==> src/rtl/rom_arb_pkg.sv <==
// Shared types and the address legality check used by both ROM ports.
package rom_arb_pkg;

   // Which port owns the ROM in the current cycle.
   typedef enum logic {OWNER_IF, OWNER_LD} owner_t;

   // A legal access is word aligned and indexes a word inside the ROM.
   // Callers zero-extend their address to 64 bits so one function serves any WIDTH up to 64.
   function automatic logic addr_ok(input logic [63:0] addr, input int unsigned depth);
      return (addr[1:0] == 2'b00) && ((addr >> 2) < 64'(depth));
   endfunction

endpackage

==> src/rtl/rom_resp_reg.sv <==
// One-stage response register for a ROM port: rvalid pulses the cycle after a grant,
// rdata carries the ROM word sampled at grant time (zero for an illegal access).
module rom_resp_reg
   import rom_arb_pkg::*;
#(
   parameter int WIDTH = 32
) (
   input  logic             clock,
   input  logic             reset,
   input  logic             gnt,
   input  logic             ok,
   input  logic [WIDTH-1:0] rom_rdata,
   output logic             rvalid,
   output logic [WIDTH-1:0] rdata,
   output logic             err
);

   // Capture the response of this cycle's grant; rdata holds between responses.
   always_ff @(posedge clock) begin
      // NOTE: state is updated with non-blocking assignments so every register samples
      // the pre-edge values regardless of statement order.
      if (reset) begin
         rvalid <= 1'b0;
         err    <= 1'b0;
         rdata  <= '0;
      end else begin
         rvalid <= gnt;
         err    <= gnt & ~ok;
         if (gnt) begin
            rdata <= ok ? rom_rdata : '0;
         end
      end
   end

endmodule

==> src/rtl/rom_port_arbiter.sv <==
// Arbitrates the single-port instruction ROM between the fetch (IF) and load (LD) ports.
// LD has priority but may take at most LD_BURST consecutive grants while IF is waiting.
// Illegal addresses still consume a grant slot but never reach the ROM address bus.
module rom_port_arbiter
   import rom_arb_pkg::*;
#(
   parameter int WIDTH    = 32,
   parameter int DEPTH    = 2048,
   parameter int LD_BURST = 4
) (
   input  logic             clock,
   input  logic             reset,
   input  logic             if_req,
   input  logic [WIDTH-1:0] if_addr,
   output logic             if_gnt,
   output logic             if_rvalid,
   output logic [WIDTH-1:0] if_rdata,
   output logic             if_err,
   input  logic             ld_req,
   input  logic [WIDTH-1:0] ld_addr,
   output logic             ld_gnt,
   output logic             ld_rvalid,
   output logic [WIDTH-1:0] ld_rdata,
   output logic             ld_err,
   output logic [WIDTH-1:0] rom_address,
   input  logic [WIDTH-1:0] rom_rdata
);

   localparam int CW = $clog2(LD_BURST + 1);
   localparam logic [CW-1:0] BURST_MAX = CW'(LD_BURST);

   logic [CW-1:0]    burst_cnt;
   logic [WIDTH-1:0] last_addr;
   owner_t           owner;
   logic             any_gnt;
   logic             gnt_ok;
   logic [WIDTH-1:0] gnt_addr;
   logic             if_ok;
   logic             ld_ok;

   assign if_ok = addr_ok(64'(if_addr), DEPTH);
   assign ld_ok = addr_ok(64'(ld_addr), DEPTH);

   // Grant decision: LD first unless IF is waiting and LD has used up its burst allowance.
   always_comb begin
      // NOTE: every output of this block gets a default first, so no path leaves a latch.
      if_gnt = 1'b0;
      ld_gnt = 1'b0;
      owner  = OWNER_IF;
      if (!reset) begin
         if (ld_req && (!if_req || burst_cnt < BURST_MAX)) begin
            ld_gnt = 1'b1;
            owner  = OWNER_LD;
         end else if (if_req) begin
            if_gnt = 1'b1;
         end
      end
   end

   // Address mux: only a legal granted address is driven; otherwise the last one is held.
   always_comb begin
      any_gnt     = if_gnt | ld_gnt;
      gnt_addr    = (owner == OWNER_LD) ? ld_addr : if_addr;
      gnt_ok      = (owner == OWNER_LD) ? ld_ok : if_ok;
      rom_address = (any_gnt && gnt_ok) ? gnt_addr : last_addr;
   end

   // Burst counter and held ROM address.
   always_ff @(posedge clock) begin
      if (reset) begin
         burst_cnt <= '0;
         last_addr <= '0;
      end else begin
         if (!if_req || if_gnt) begin
            burst_cnt <= '0;
         end else if (ld_gnt && burst_cnt < BURST_MAX) begin
            burst_cnt <= burst_cnt + 1'b1;
         end
         if (any_gnt && gnt_ok) begin
            last_addr <= gnt_addr;
         end
      end
   end

   rom_resp_reg #(.WIDTH(WIDTH)) u_if_resp (
      .clock     (clock),
      .reset     (reset),
      .gnt       (if_gnt),
      .ok        (if_ok),
      .rom_rdata (rom_rdata),
      .rvalid    (if_rvalid),
      .rdata     (if_rdata),
      .err       (if_err)
   );

   rom_resp_reg #(.WIDTH(WIDTH)) u_ld_resp (
      .clock     (clock),
      .reset     (reset),
      .gnt       (ld_gnt),
      .ok        (ld_ok),
      .rom_rdata (rom_rdata),
      .rvalid    (ld_rvalid),
      .rdata     (ld_rdata),
      .err       (ld_err)
   );

endmodule
==> config.mk <==
export PLATFORM = ihp-sg13g2
export DESIGN_NAME = rom_port_arbiter
export DESIGN_NICKNAME = d
export VERILOG_FILES = /design/src/rtl/rom_arb_pkg.sv /design/src/rtl/rom_resp_reg.sv /design/src/rtl/rom_port_arbiter.sv
export SDC_FILE = /design/constraint.sdc
export NUM_CORES = 1
export LEC_CHECK = 0
export BUFFER_PORTS_ARGS = -buffer_cell sg13g2_buf_2
export CAP_MARGIN = 40
export CORE_MARGIN = 35
export CORE_UTILIZATION = 45
export DETAILED_ROUTE_END_ITERATION = 16
export HOLD_SLACK_MARGIN = 0.12
export PLACE_DENSITY = 0.8
export SLEW_MARGIN = 20
export SYNTH_ARGS = -nofsm -noshare
export SYNTH_HDL_FRONTEND = slang
export SYNTH_HIERARCHICAL = 1
export SYNTH_SLANG_ARGS = --single-unit
export TNS_END_PERCENT = 20
==> constraint.sdc <==
create_clock -name clock -period 2.5 [get_ports clock]
set_input_delay 0.625 -clock clock [delete_from_list [all_inputs] [get_ports clock]]
set_output_delay 0.625 -clock clock [all_outputs]
set_load 0.02 [all_outputs]
==> results.txt, run 1 <==
- Row cnt: 37
- After synthesis, the largest family of logic cells by area is simple AND/OR/NAND/NOR gates.
- Port Buf Inserts: between 200 and 250
* Fill cell total of the finished layout: ~1100
* DRC: 0
* Seq pwr share: 58.0%
* Max-fanout violation count: 1
- Clock share of power: between 30% and 40%
* Worst hold path type: reg2reg
* Metal3 capacity usage during global routing: between 10 and 15%
- Metal2 wire length: around 14000 um
- Yosys attributes the largest share of cell area to dfrbpq_1 (52%), a21oi_1 (7.1%), nand3_1 (7.1%).
- Measured along the y axis, the die boundary spans between 200 and 250 um.
* Category of the worst setup path capture point: output port
* Number of antenna violations at the first check in global routing: 0
* Top cell types by occurrence after synthesis: dfrbpq_1 (103), a21oi_1 (75), nand3_1 (75)
- Count of buffer and inverter cells on the critical path: 3
- Net switching is between 10 and 15% of the power.
* DRT antenna net count: 0
- The repair_antennas step left the layout with diodes totalling 0.
* Family of cells with the greatest summed delay on the critical path: simple AND/OR/NAND/NOR gates
- Largest net degree at the start of global routing: 17
- Max VDD drop: 3640 uV
- In this run the most used layer during global routing was Metal2.
* Final hold vios: 0
- Time the worst path needs with I/O delays and setup: around 2.4 ns
- Clock-pin slew was measured on the worst setup and hold paths at 0.03 ns.
* Crit path kind: in2out
* Maximum achievable frequency: 0.419 GHz
- Register-to-register setup slack: between 0.9 and 1 ns
* Power density of the placed cells: around 310 nW/um2
- Die Outline Area: 46800 um2
- Grt ovf: 0
- Final sum of negative setup slack: 0 ns
- Share of cell area taken by muxes after synthesis: around 4.1%
- Once the floorplan was initialized, standard cells occupied 47.2% of the core.
* Simple-Gate Fraction of Synth Area: a little under a quarter
- CP dominant cell by count: buf_2
- The most common cell in the synthesized netlist is dfrbpq_1.
* Number of gates resized after CTS: 0
* Maximum Capacitance Violations: 0
- The top cell type by area accounts for between 50 and 60% of the synthesized area.
- Final layout net count: 940
- Global routing used 6.92% of the available tracks.
* Critical path peak fanout: 8
* Tapcells inserted: 0
- HP Start: last_addr[20]$_SDFF_PP0_
- Worst-case setup slack after placement: between 0.1 and 0.15 ns
- In the routed layout, each cell is associated on average with a via count of 5.18.
* CP max stage delay: ~0.25 ns
* Commonest register cell after synthesis: dfrbpq_1
* Critical path, cell by cell: buf_2 > nor4_2 > and4_1 > a22oi_1 > buf_1 > mux2_1 > buf_2
- The post-route netlist has 27.2% of its cells at a drive strength greater than 1.
- In the global route stage, Metal2 resource usage came out at approximately 17%.
- Sequential element share of the synthesized area: between 50% and 60%
- The slowest stage of the critical path belongs to the cell and4_1.
- Global routing consumed, on the Metal4 layer, 0% of the routing resources.
* Wirelength per Cell: approximately 29 um
* Clock latency on the worst-skew pair: about 0.30 ns
- Setup violations remaining at the end of the flow were counted as 0.
* Complex-gate fraction of the synthesized area: under 10%
- Register cell area after layout: 5050 um2
- Total length of routed Metal4 wires: around 200 um
- Inst Count DP: 821
* Cell variety after synth: 26
- Transition time at the pin with the least slew margin: roughly 0.30 ns
- Summed over all nets, the half-perimeter wirelength after detailed placement is ~21000 um.
- Final worst clock skew: 0.00362 ns
- Count of cells along the worst register-to-register path: 8
- Wire length of the first global-routing pass: approximately 36000 um
* Sw Pwr: between 0.5 and 0.6 mW
- After detailed routing, the Metal3 layer carries around 11000 um of wire.
* Count of cells along the worst hold path: 1
* Synth Instances: 500
- Number of synthesized register bits: 103
- Standby leakage power: between 500 and 600 nW
- Total standard cell area after synthesis: approximately 9600 um2
- No sink is reached through more buffers than the 2 on the longest clock path.
* Failing checks: max-fanout violations
- The synthesized netlist devotes less than 1% of its cell area to XOR and XNOR gates.
* Area growth from synthesis to final layout: 28.3%
- Die width: 216 um
- Counting every sink on the clock net gives between 100 and 150.
- The final layout contains routed wiring with a total length of around 25000 um.
- The tree is rooted in a buf_8.
- The critical path runs through a total of 7 cells.
* Post CTS Setup Buffer Count: 0
- The startpoint identified for the worst register-to-register timing path is burst_cnt[2]$_SDFFE_PP0P_.
* RSZ-0062 raised after global routing: no
- Final-report max-slew violation count: 0
- Dividing the final minimum period by the clock period gives between 90% and 100%.
- Average footprint of a synthesized cell: just under 20 um2
- At the worst endpoint, the arrival time is around 1.8 ns.
- TritonCTS built the clock tree.
* # H-tree levels: 4
- Dominant cell type by area after synthesis: dfrbpq_1
- Worst hold-check slack: 0.270 ns
* Weighted congestion at the end of routability-driven global placement: roughly 0.59
* Relative contribution of combinational cells to total power: around 4.4%
- In this run, CTS created clock tree buffers numbering 17.
- Type of origin of the critical path: primary input
- Length of the first detailed-routing pass in iterations: 4
- Synth warn: 5
* Number of primary I/O pins: approximately 200
- Hold endpoint: last_addr[20]$_SDFF_PP0_
* Int Power: 3.28 mW
- The count of cells in the finished layout, fillers not included, comes to 847.
* Count of hold-fix buffers inserted at cts: 0
* Area inside the core boundary: 20400 um2
* Count of routing violations after the opening detailed-route iteration: ~210
- The routed layout has 4389 vias.
- Endpoint of the most critical register-to-register path: u_ld_resp/rdata[27]$_SDFFE_PP0P_
* Setup slack after layout: between 0.1 and 0.15 ns
- Multi-input logic area: about 3500 um2
* CP Data Required Time: 1.88 ns
* Max transition margin: between 80% and 90%
- The number of global-route vias before repair was between 4000 and 5000.
- Status: finished with violations
layout by cell type, fill, tap and decap left out:
master,n
and4_1,5
mux2_1,22
inv_1,10
nor2b_2,4
nand3_1,75
nand2_1,14
a21oi_1,75
buf_2,203
buf_1,62
dfrbpq_1,103
nor3_1,2
tiehi,103
nand2b_1,66
nor2b_1,14
nor2_1,4
a221oi_1,1
and2_1,44
nor4_2,6
buf_16,16
and3_1,2
nor4_1,2
buf_8,1
o21ai_1,11
a22oi_1,1
xnor2_1,1
per-layer routing:
metal	up-vias	part of all wire (%)
Metal3	50	43
Metal2	1970	56
Metal4	0	0.81
Metal5	-	0
Metal1	2369	-
worst max path at each step:
| stage | start | end | slack, ns |
|---|---|---|---|
| 4_1_cts | if_addr[31] | rom_address[5] | 0.12 |
| 6_report | if_addr[31] | rom_address[3] | 0.11 |
| 5_1_grt | if_addr[31] | rom_address[4] | 0.04 |
| 3_5_place_dp | if_addr[31] | rom_address[5] | 0.12 |
| 3_3_place_gp | if_addr[28] | rom_address[25] | 0.16 |
| 2_1_floorplan | ld_addr[20] | rom_address[2] | 0.49 |
state kept, by name (all words and copies together) (netlist names):
name / count
burst_cnt: 3
u_ld_resp/err: 1
last_addr: 32
u_ld_resp/rdata: 32
u_ld_resp/rvalid: 1
u_if_resp/err: 1
u_if_resp/rdata: 32
u_if_resp/rvalid: 1
metrics by stage:
step	util, %	power, mW	cell area, um2
CTS	60.6	3.88	12400
global route	60.6	3.96	12400
floorplan	-	2.38	10400
finish	60.6	3.85	12400
global placement	56.7	2.42	11600
detailed placement	56.7	2.42	11600
worst register-to-register path, delay by kind of cell, from the launching register on:
| family | cells | stage delay (ns) |
|---|---|---|
| flops | 1 | 0.19 |
| compound gates | 1 | 0.10 |
| simple gates | 3 | 0.31 |
| buf+inv | 4 | 0.79 |
layout make-up:
cell class	instances	share of cell area, %
clock buffers	17	6.06
clock inverters	9	0.396
inverters	1	0.0440
multi-input cells	349	28.1
flip-flops and latches	103	40.8
tie cells	103	6.05
repair buffers	265	18.5
logic make-up (layout without fill, tap and decap cells):
family / Yosys count / in the layout
buffers and inverters: 45 / 292
xor gates and xnor gates: 1 / 1
other: 3 / 103
DFF: 103 / 103
AOI/OAI and AO/OA: 88 / 88
and+or+nand+nor: 238 / 238
muxes: 22 / 22
power by group through the flow:
stage,Combinational [mW],Clock [mW],Sequential [mW]
5_1_grt,0.185,1.55,2.23
3_5_place_dp,0.164,0,2.25
4_1_cts,0.165,1.48,2.23
2_1_floorplan,0.123,0,2.26
3_3_place_gp,0.162,0,2.25
6_report,0.168,1.45,2.23
(Power assumes the default switching activity.)
==> run 2: changes to the inputs <==
Settings changed: CORE_MARGIN 35 to not set, SLEW_MARGIN 20 to not set.
Clock period 2.5 ns to 2.94 ns, I/O delays scaled along.
==> run 2 against run 1 <==
Effect of this change: the flow still finishes with violations (max-fanout violations); largest cell class unchanged; critical path depth did not move; sequential share of layout area up 0.14 points; highest routed layer unchanged; flip-flop and latch count unchanged; cell count down 0.71%.
==> results.txt, run 2 (synthesis gave the netlist of run 1 again) <==
- Initial Utilization: 46.0% (was 47.2%)
- The detailed-routing wirelength on Metal2 is 11500 um (was 13800 um).
* Fill cell total of the finished layout: 1105 (was 1122)
- The cell type of the slowest stage on the worst timing path is buf_1 (was and4_1).
- The power share of the sequential group came to 58.0% (about the same).
* Die Outline Area: 32900 um2 (was 46800 um2)
* Fraction of final layout cells with drive strength greater than 1: 27.3% (was 27.2%)
* Transition time at the pin with the least slew margin: 0.500 ns (was 0.299 ns)
* Number of diodes: 0 (unchanged)
* Wirelength per Cell: 23.9 um (was 29.1 um)
* Max VDD drop: 2660 uV (was 3640 uV)
- The wire length on Metal3 came to 8180 um (was 10700 um).
* Area inside the core boundary: 21000 um2 (was 20400 um2)
- Register clock-pin slew on the reported worst setup and hold paths: 0.03 ns (about the same)
- Status: finished with violations (unchanged).
- Power density of the placed cells: 266 nW/um2 (was 311 nW/um2)
* Number of primary I/O pins: 202 (unchanged)
- Port Buf Inserts: 201 (unchanged)
- Row cnt: 38 (was 37)
* Leading cell types in the layout, fill and taps excluded: buf_2 (203), dfrbpq_1 (103), tiehi (103), nand3_1 (75), a21oi_1 (75) (unchanged)
- The number of optimization iterations in the first detailed-route pass is 4 (unchanged).
- The number of CTS-inserted buffers came to 17 (unchanged).
- Sw Pwr: 0.486 mW (was 0.573 mW)
- Type of origin of the critical path: primary input (unchanged)
- Max-fanout violation count: 1 (unchanged)
- The final weighted congestion in routability-driven placement is 0.548 (was 0.594).
- Wire length of the first global-routing pass: 30200 um (was 35600 um)
- The number of tap instances came to 0 (unchanged).
- Vertical die dimension: 181 um (was 216 um)
- Largest net degree at the start of global routing: 17 (unchanged)
- The number of buffers inserted by hold repair at cts is 0 (unchanged).
- The type of the worst setup path was in2out (unchanged).
* Final-report max-slew violation count: 0 (unchanged)
- The part of the total power dissipated in the clock network came to 37.7% (was 37.6%).
- The violation count after the first detailed-route iteration is 219 (was 212).
- Time the worst path needs with I/O delays and setup: 2.68 ns
- The remaining routing DRC violations came to 0 (unchanged).
- # H-tree levels: 4 (unchanged)
* Vias in the first global route: 4554 (was 4667)
- Die width: 181 um (was 216 um)
- Count of buffer and inverter cells on the critical path: 3 (unchanged)
- Category of the worst setup path capture point: output port (unchanged)
* Final sum of negative setup slack: 0 ns (unchanged)
* Number of gates resized after CTS: 0 (unchanged)
* Area growth from synthesis to final layout: 27.9% (was 28.3%)
- Total number of vias: 4388 (was 4389)
* Final worst clock skew: 0.00960 ns (was 0.00362 ns)
* Clock tree from TritonCTS: built (unchanged)
- Final non-filler cell area: 12300 um2 (was 12400 um2)
- The worst path uses about nine tenths of the clock period.
- Proportion of total power due to net switching: 14.8% (was 14.9%)
* Worst hold path type: reg2reg (unchanged)
* DRT antenna net count: 0 (unchanged)
* Number of buffers on the longest clock path: 2 (unchanged)
- The cell at the root of the clock tree is buf_8 (unchanged).
- Wirelength, routed: 20100 um (was 24600 um)
- Maximum achievable frequency: roughly 0.37 GHz
* Relative contribution of combinational cells to total power: 4.3% (was 4.4%)
- Critical path, cell by cell: buf_2 > nand2_1 > and4_1 > a22oi_1 > buf_1 > mux2_1 > buf_2 (was buf_2 > nor4_2 > and4_1 > a22oi_1 > buf_1 > mux2_1 > buf_2).
* Clock latency on the worst-skew pair: 0.30 ns (about the same)
- Final hold vios: 0 (unchanged)
- The leftover overflow at the end of global routing came to 0 (unchanged).
* Maximum Capacitance Violations: 0 (unchanged)
- Failing checks: max-fanout violations (unchanged)
- CTS sink count: 103 (unchanged)
* Family of cells with the greatest summed delay on the critical path: buffers and inverters (was simple AND/OR/NAND/NOR gates)
- The post-detailed-placement half-perimeter wirelength was 16300 um (was 20900 um).
- The number of nets in the layout was 934 (was 940).
- Critical path peak fanout: 8 (unchanged)
- The endpoint arrival time on the critical path came to 1.94 ns (was 1.76 ns).
- Registers with the most flip-flops: last_addr: 32 flops, u_if_resp/rdata: 32 flops, u_ld_resp/rdata: 32 flops (unchanged).
- Cell Area, Placed: 11500 um2 (was 11600 um2)
- Final setup violation count: 0 (unchanged)
- Max transition margin: 80.1% (was 88.1%)
- Standby leakage power: 615 nW (was 568 nW)
- CP Data Required Time: 2.20 ns (was 1.88 ns)
* Post CTS Setup Buffer Count: 0 (unchanged)
- Global-route usage over all layers: 8.12% (was 6.92%)
- The number of vias per cell after detailed routing came to 5.22 (was 5.18).
- CP max stage delay: 0.27 ns (was 0.25 ns)
- The internal power summed over all cells came to 2.79 mW (was 3.28 mW).
* Leading cell type in the layout, fill and taps excluded: buf_2 (unchanged)
- CP dominant cell by count: buf_2 (unchanged)
- Total length of routed Metal4 wires: 479 um (was 200 um)
* RSZ-0062 raised after global routing: no (unchanged)
- Number of antenna violations at the first check in global routing: 0 (unchanged)
## run 2: final cells by class
class	instances	area (um2)	share of cell area [%]
Sequential cell	103	5050	41.0
Multi-Input combinational cell	349	3470	28.2
Timing Repair Buffer	259	2250	18.2
Clock buffer	17	749	6.08
Tie cell	103	748	6.07
Clock inverter	9	49.0	0.398
Inverter	1	5.44	0.0442
## run 2: metrics by stage
stage / total power, mW / hold WS, ns / util, % / setup WS [ns] / cells
2_1_floorplan: 2.02 / 0.253 / - / 0.708 / 600
3_3_place_gp: 2.05 / 0.263 / 55.0 / 0.326 / 815
3_5_place_dp: 2.05 / 0.264 / 55.0 / 0.252 / 815
4_1_cts: 3.29 / 0.272 / 58.8 / 0.248 / 841
5_1_grt: 3.36 / 0.275 / 58.8 / 0.131 / 841
6_report: 3.27 / 0.269 / 58.8 / 0.261 / 841
## run 2: power by group through the flow
stage          clock network [mW]  registers [mW]  logic (mW)
2_1_floorplan                   0            1.92       0.104
3_3_place_gp                    0            1.92       0.136
3_5_place_dp                    0            1.92       0.137
4_1_cts                      1.25            1.90       0.137
5_1_grt                      1.30            1.90       0.155
6_report                     1.23            1.90       0.139
## run 2: worst paths after layout
path,start,endpoint,slack [ns],cells after the start
max reg2reg,burst_cnt[2]$_SDFFE_PP0P_,last_addr[2]$_SDFF_PP0_,1.41,6
min,last_addr[29]$_SDFF_PP0_,last_addr[29]$_SDFF_PP0_,0.27,1
max,if_req,rom_address[6],0.26,7
min reg2reg,last_addr[29]$_SDFF_PP0_,last_addr[29]$_SDFF_PP0_,0.27,1
## run 2: per-layer routing
layer | GRT usage (%) | vias to the layer above | part of all wire (%)
Metal1 | - | 2362 | -
Metal2 | 21.6 | 1933 | 57
Metal3 | 11.9 | 93 | 41
Metal4 | 0.150 | 0 | 2.4
Metal5 | 0 | - | 0
==> run 3: changes to the inputs <==
Settings changed: CORE_MARGIN set to 22.
==> run 3 against run 2 <==
Effect of this change: the flow still finishes with violations (max-fanout violations); cell count unchanged; maximum frequency grew 3.5%; sequential share of layout area is essentially flat; clock power hardly changed; combinational power barely moved; critical path depth unchanged; largest cell class unchanged; highest routed layer is now Metal5.
==> results.txt, run 3 (synthesis gave the netlist of run 1 again) <==
* Status: finished with violations (unchanged)
- Failing checks: max-fanout violations (unchanged)
- The fraction of layout instances using a drive strength above 1 came to 27.6% (was 27.3%).
- The cell type of the slowest stage on the worst timing path is a22oi_1 (was buf_1).
- Tapcells inserted: 0 (unchanged)
- Row cnt: 38 (unchanged)
- Number of buffers on the longest clock path: 2 (unchanged)
- Category of the worst setup path capture point: output port (unchanged)
* Power density of the placed cells: 266 nW/um2 (about the same)
- The tightest slew margin relative to the limit was 83.7% (was 80.1%).
- The max-slew violation total from the final report is 0 (unchanged).
* Largest net degree at the start of global routing: 17 (unchanged)
- CP max stage delay: 0.25 ns (was 0.27 ns)
* Vias in the first global route: 4541 (was 4554)
- Grt ovf: 0 (unchanged)
* Number of gates resized after CTS: 0 (unchanged)
* Register cell area after layout: 5050 um2 (unchanged)
- Number of standard cells in the layout, taps in and fillers out: 841 (unchanged)
- Wire length of the first global-routing pass: 32600 um (was 30200 um)
- Number of diodes: 0 (unchanged)
* Crit path kind: in2out (unchanged)
- CP dominant cell by count: buf_2 (unchanged)
- Clock latency on the worst-skew pair: 0.30 ns (about the same)
* Final sum of negative setup slack: 0 ns (unchanged)
- Register clock-pin slew on the reported worst setup and hold paths: 0.03 ns (about the same)
* Final Total Pwr: 3.28 mW (was 3.27 mW)
- The reg-to-reg startpoint is burst_cnt[2]$_SDFFE_PP0P_ (unchanged).
- The average detailed-routed wire length per instance was 26.2 um (was 23.9 um).
- The area of the die was 36200 um2 (was 32900 um2).
- Count of routing violations after the opening detailed-route iteration: 233 (was 219)
- Number of antenna violations at the first check in global routing: 0 (unchanged)
* Inst Count DP: 815 (unchanged)
* Mean number of vias per cell: 5.27 (was 5.22)
- DRC: 0 (unchanged)
- The startpoint type of the worst setup path is a primary input (unchanged).
- Weighted congestion at the end of routability-driven global placement: 0.581 (was 0.548)
* Final hold vios: 0 (unchanged)
* Time the worst path needs with I/O delays and setup: 2.59 ns (was 2.68 ns)
- The startpoint of the worst setup timing path is if_addr[31] (was if_req).
* Final layout net count: 934 (unchanged)
- Total length of routed Metal4 wires: 350 um (was 479 um)
- Critical path peak fanout: 8 (unchanged)
- The number of buffers inserted by hold repair at cts was 0 (unchanged).
- Port Buf Inserts: 201 (unchanged)
* Wirelength, routed: 22000 um (was 20100 um)
- Standby leakage power: 614 nW (was 615 nW)
- Transition time at the pin with the least slew margin: 0.408 ns (was 0.500 ns)
- # H-tree levels: 4 (unchanged)
- The number of primary I/O pins was 202 (unchanged).
- The final-report setup violation count is 0 (unchanged).
- The clock tree from TritonCTS is built (unchanged).
- RSZ-0062 raised after global routing: no (unchanged).
- Max-fanout violation count: 1 (unchanged)
* Max VDD drop: 5760 uV (was 2660 uV)
- Multi-input logic area: 3470 um2 (unchanged)
- Global-route usage over all layers: 8.13% (was 8.12%)
- The register-to-register setup slack is 1.41 ns (about the same).
- Maximum achievable frequency: 0.386 GHz (was 0.373 GHz)
* Final worst clock skew: 0.00312 ns (was 0.00960 ns)
- DRT antenna net count: 0 (unchanged)
* Cts bufs inserted: 17 (unchanged)
- The overall die width came to 190 um (was 181 um).
- Maximum Capacitance Violations: 0 (unchanged)
* Detailed Place HPWL: 18100 um (was 16300 um)
* Metal2 wire length: 12700 um (was 11500 um)
- The worst min-delay path class is reg2reg (unchanged).
- The leading cell type in the layout, fill and taps excluded was buf_2 (unchanged).
- The number of filler cells placed in the layout is 1121 (was 1105).
- The worst setup path endpoint is rom_address[11] (was rom_address[6]).
* Total number of vias: 4429 (was 4388)
- Area growth from synthesis to final layout: 28.0% (was 27.9%)
- The cell at the root of the clock tree is buf_8 (unchanged).
- Metal3 wire length: 8960 um (was 8180 um)
* Leading cell types in the layout, fill and taps excluded: buf_2 (204), dfrbpq_1 (103), tiehi (103), nand3_1 (75), a21oi_1 (75) (was buf_2 (203), dfrbpq_1 (103), tiehi (103), nand3_1 (75), a21oi_1 (75))
* Initial Utilization: 46.0% (unchanged)
* Final period util: 88.1% (was 91.1%)
* Count of cells along the worst register-to-register path: 8 (was 6)
- Critical path, cell by cell: buf_2 > nor4_2 > and4_1 > a22oi_1 > buf_4 > mux2_1 > buf_2 (was buf_2 > nand2_1 > and4_1 > a22oi_1 > buf_1 > mux2_1 > buf_2).
* CTS sink count: 103 (unchanged)
- Arrival @ worst endpoint: 1.85 ns (was 1.94 ns)
- Endpoint of the most critical register-to-register path: u_if_resp/rdata[12]$_SDFFE_PP0P_ (was last_addr[2]$_SDFF_PP0_)
* Area inside the core boundary: 21000 um2 (unchanged)
- Post CTS Setup Buffer Count: 0 (unchanged)
- The number of optimization iterations in the first detailed-route pass is 4 (unchanged).
- Registers with the most flip-flops: last_addr: 32 flops, u_if_resp/rdata: 32 flops, u_ld_resp/rdata: 32 flops (unchanged)
- The vertical die dimension was 190 um (was 181 um).
- The required arrival time at the worst endpoint was 2.20 ns (about the same).
==> run 3: cell types whose count changed in the layout (fill, tap and decap cells not counted) <==
cell | before | now
buf_1 | 56 | 54
buf_4 | 0 | 1
buf_2 | 203 | 204
==> run 3: worst min-delay path by stage <==
stage	startpoint	endpoint	slack (ns)	depth (start not counted)
6_report	last_addr[30]$_SDFF_PP0_	last_addr[30]$_SDFF_PP0_	0.27	1
5_1_grt	last_addr[0]$_SDFF_PP0_	last_addr[0]$_SDFF_PP0_	0.28	1
4_1_cts	last_addr[0]$_SDFF_PP0_	last_addr[0]$_SDFF_PP0_	0.27	1
3_5_place_dp	last_addr[27]$_SDFF_PP0_	last_addr[27]$_SDFF_PP0_	0.26	1
3_3_place_gp	last_addr[30]$_SDFF_PP0_	last_addr[30]$_SDFF_PP0_	0.26	1
2_1_floorplan	burst_cnt[0]$_SDFFE_PP0P_	burst_cnt[0]$_SDFFE_PP0P_	0.25	1
==> run 3: critical path: cells and delay by family <==
family / cells / cell delay, ns
buf+inv: 3 / 0.34
mux: 1 / 0.15
simple gates: 2 / 0.38
compound gates: 1 / 0.25
==> run 3: metal layers <==
metal	part of all wire (%)	global-route usage [%]	vias up
Metal4	1.6	0	2
Metal2	58	22.0	1995
Metal1	-	-	2363
Metal5	0.014	0	-
Metal3	41	11.7	69
==> run 3: layout make-up <==
type / count / area share [%]
flip-flops and latches: 103 / 40.9
repair buffers: 259 / 18.3
clock inverters: 9 / 0.397
clock buffers: 17 / 6.08
multi-input cells: 349 / 28.2
inverters: 1 / 0.0442
tie cells: 103 / 6.06
==> run 3: per-stage QoR <==
stage | setup WS, ns | area, um2 | utilization, % | hold slack, ns
floorplan | 0.708 | 10400 | - | 0.253
global placement | 0.376 | 11500 | 55.0 | 0.263
detailed placement | 0.330 | 11500 | 55.0 | 0.263
CTS | 0.327 | 12300 | 58.8 | 0.273
global route | 0.231 | 12300 | 58.8 | 0.277
finish | 0.351 | 12300 | 58.8 | 0.269
==> run 3: power by group <==
group          internal (mW)  switching [mW]
Combinational         0.0634          0.0781
Clock                  0.824           0.416
Sequential              1.90        0.000680
Total                   2.79           0.495
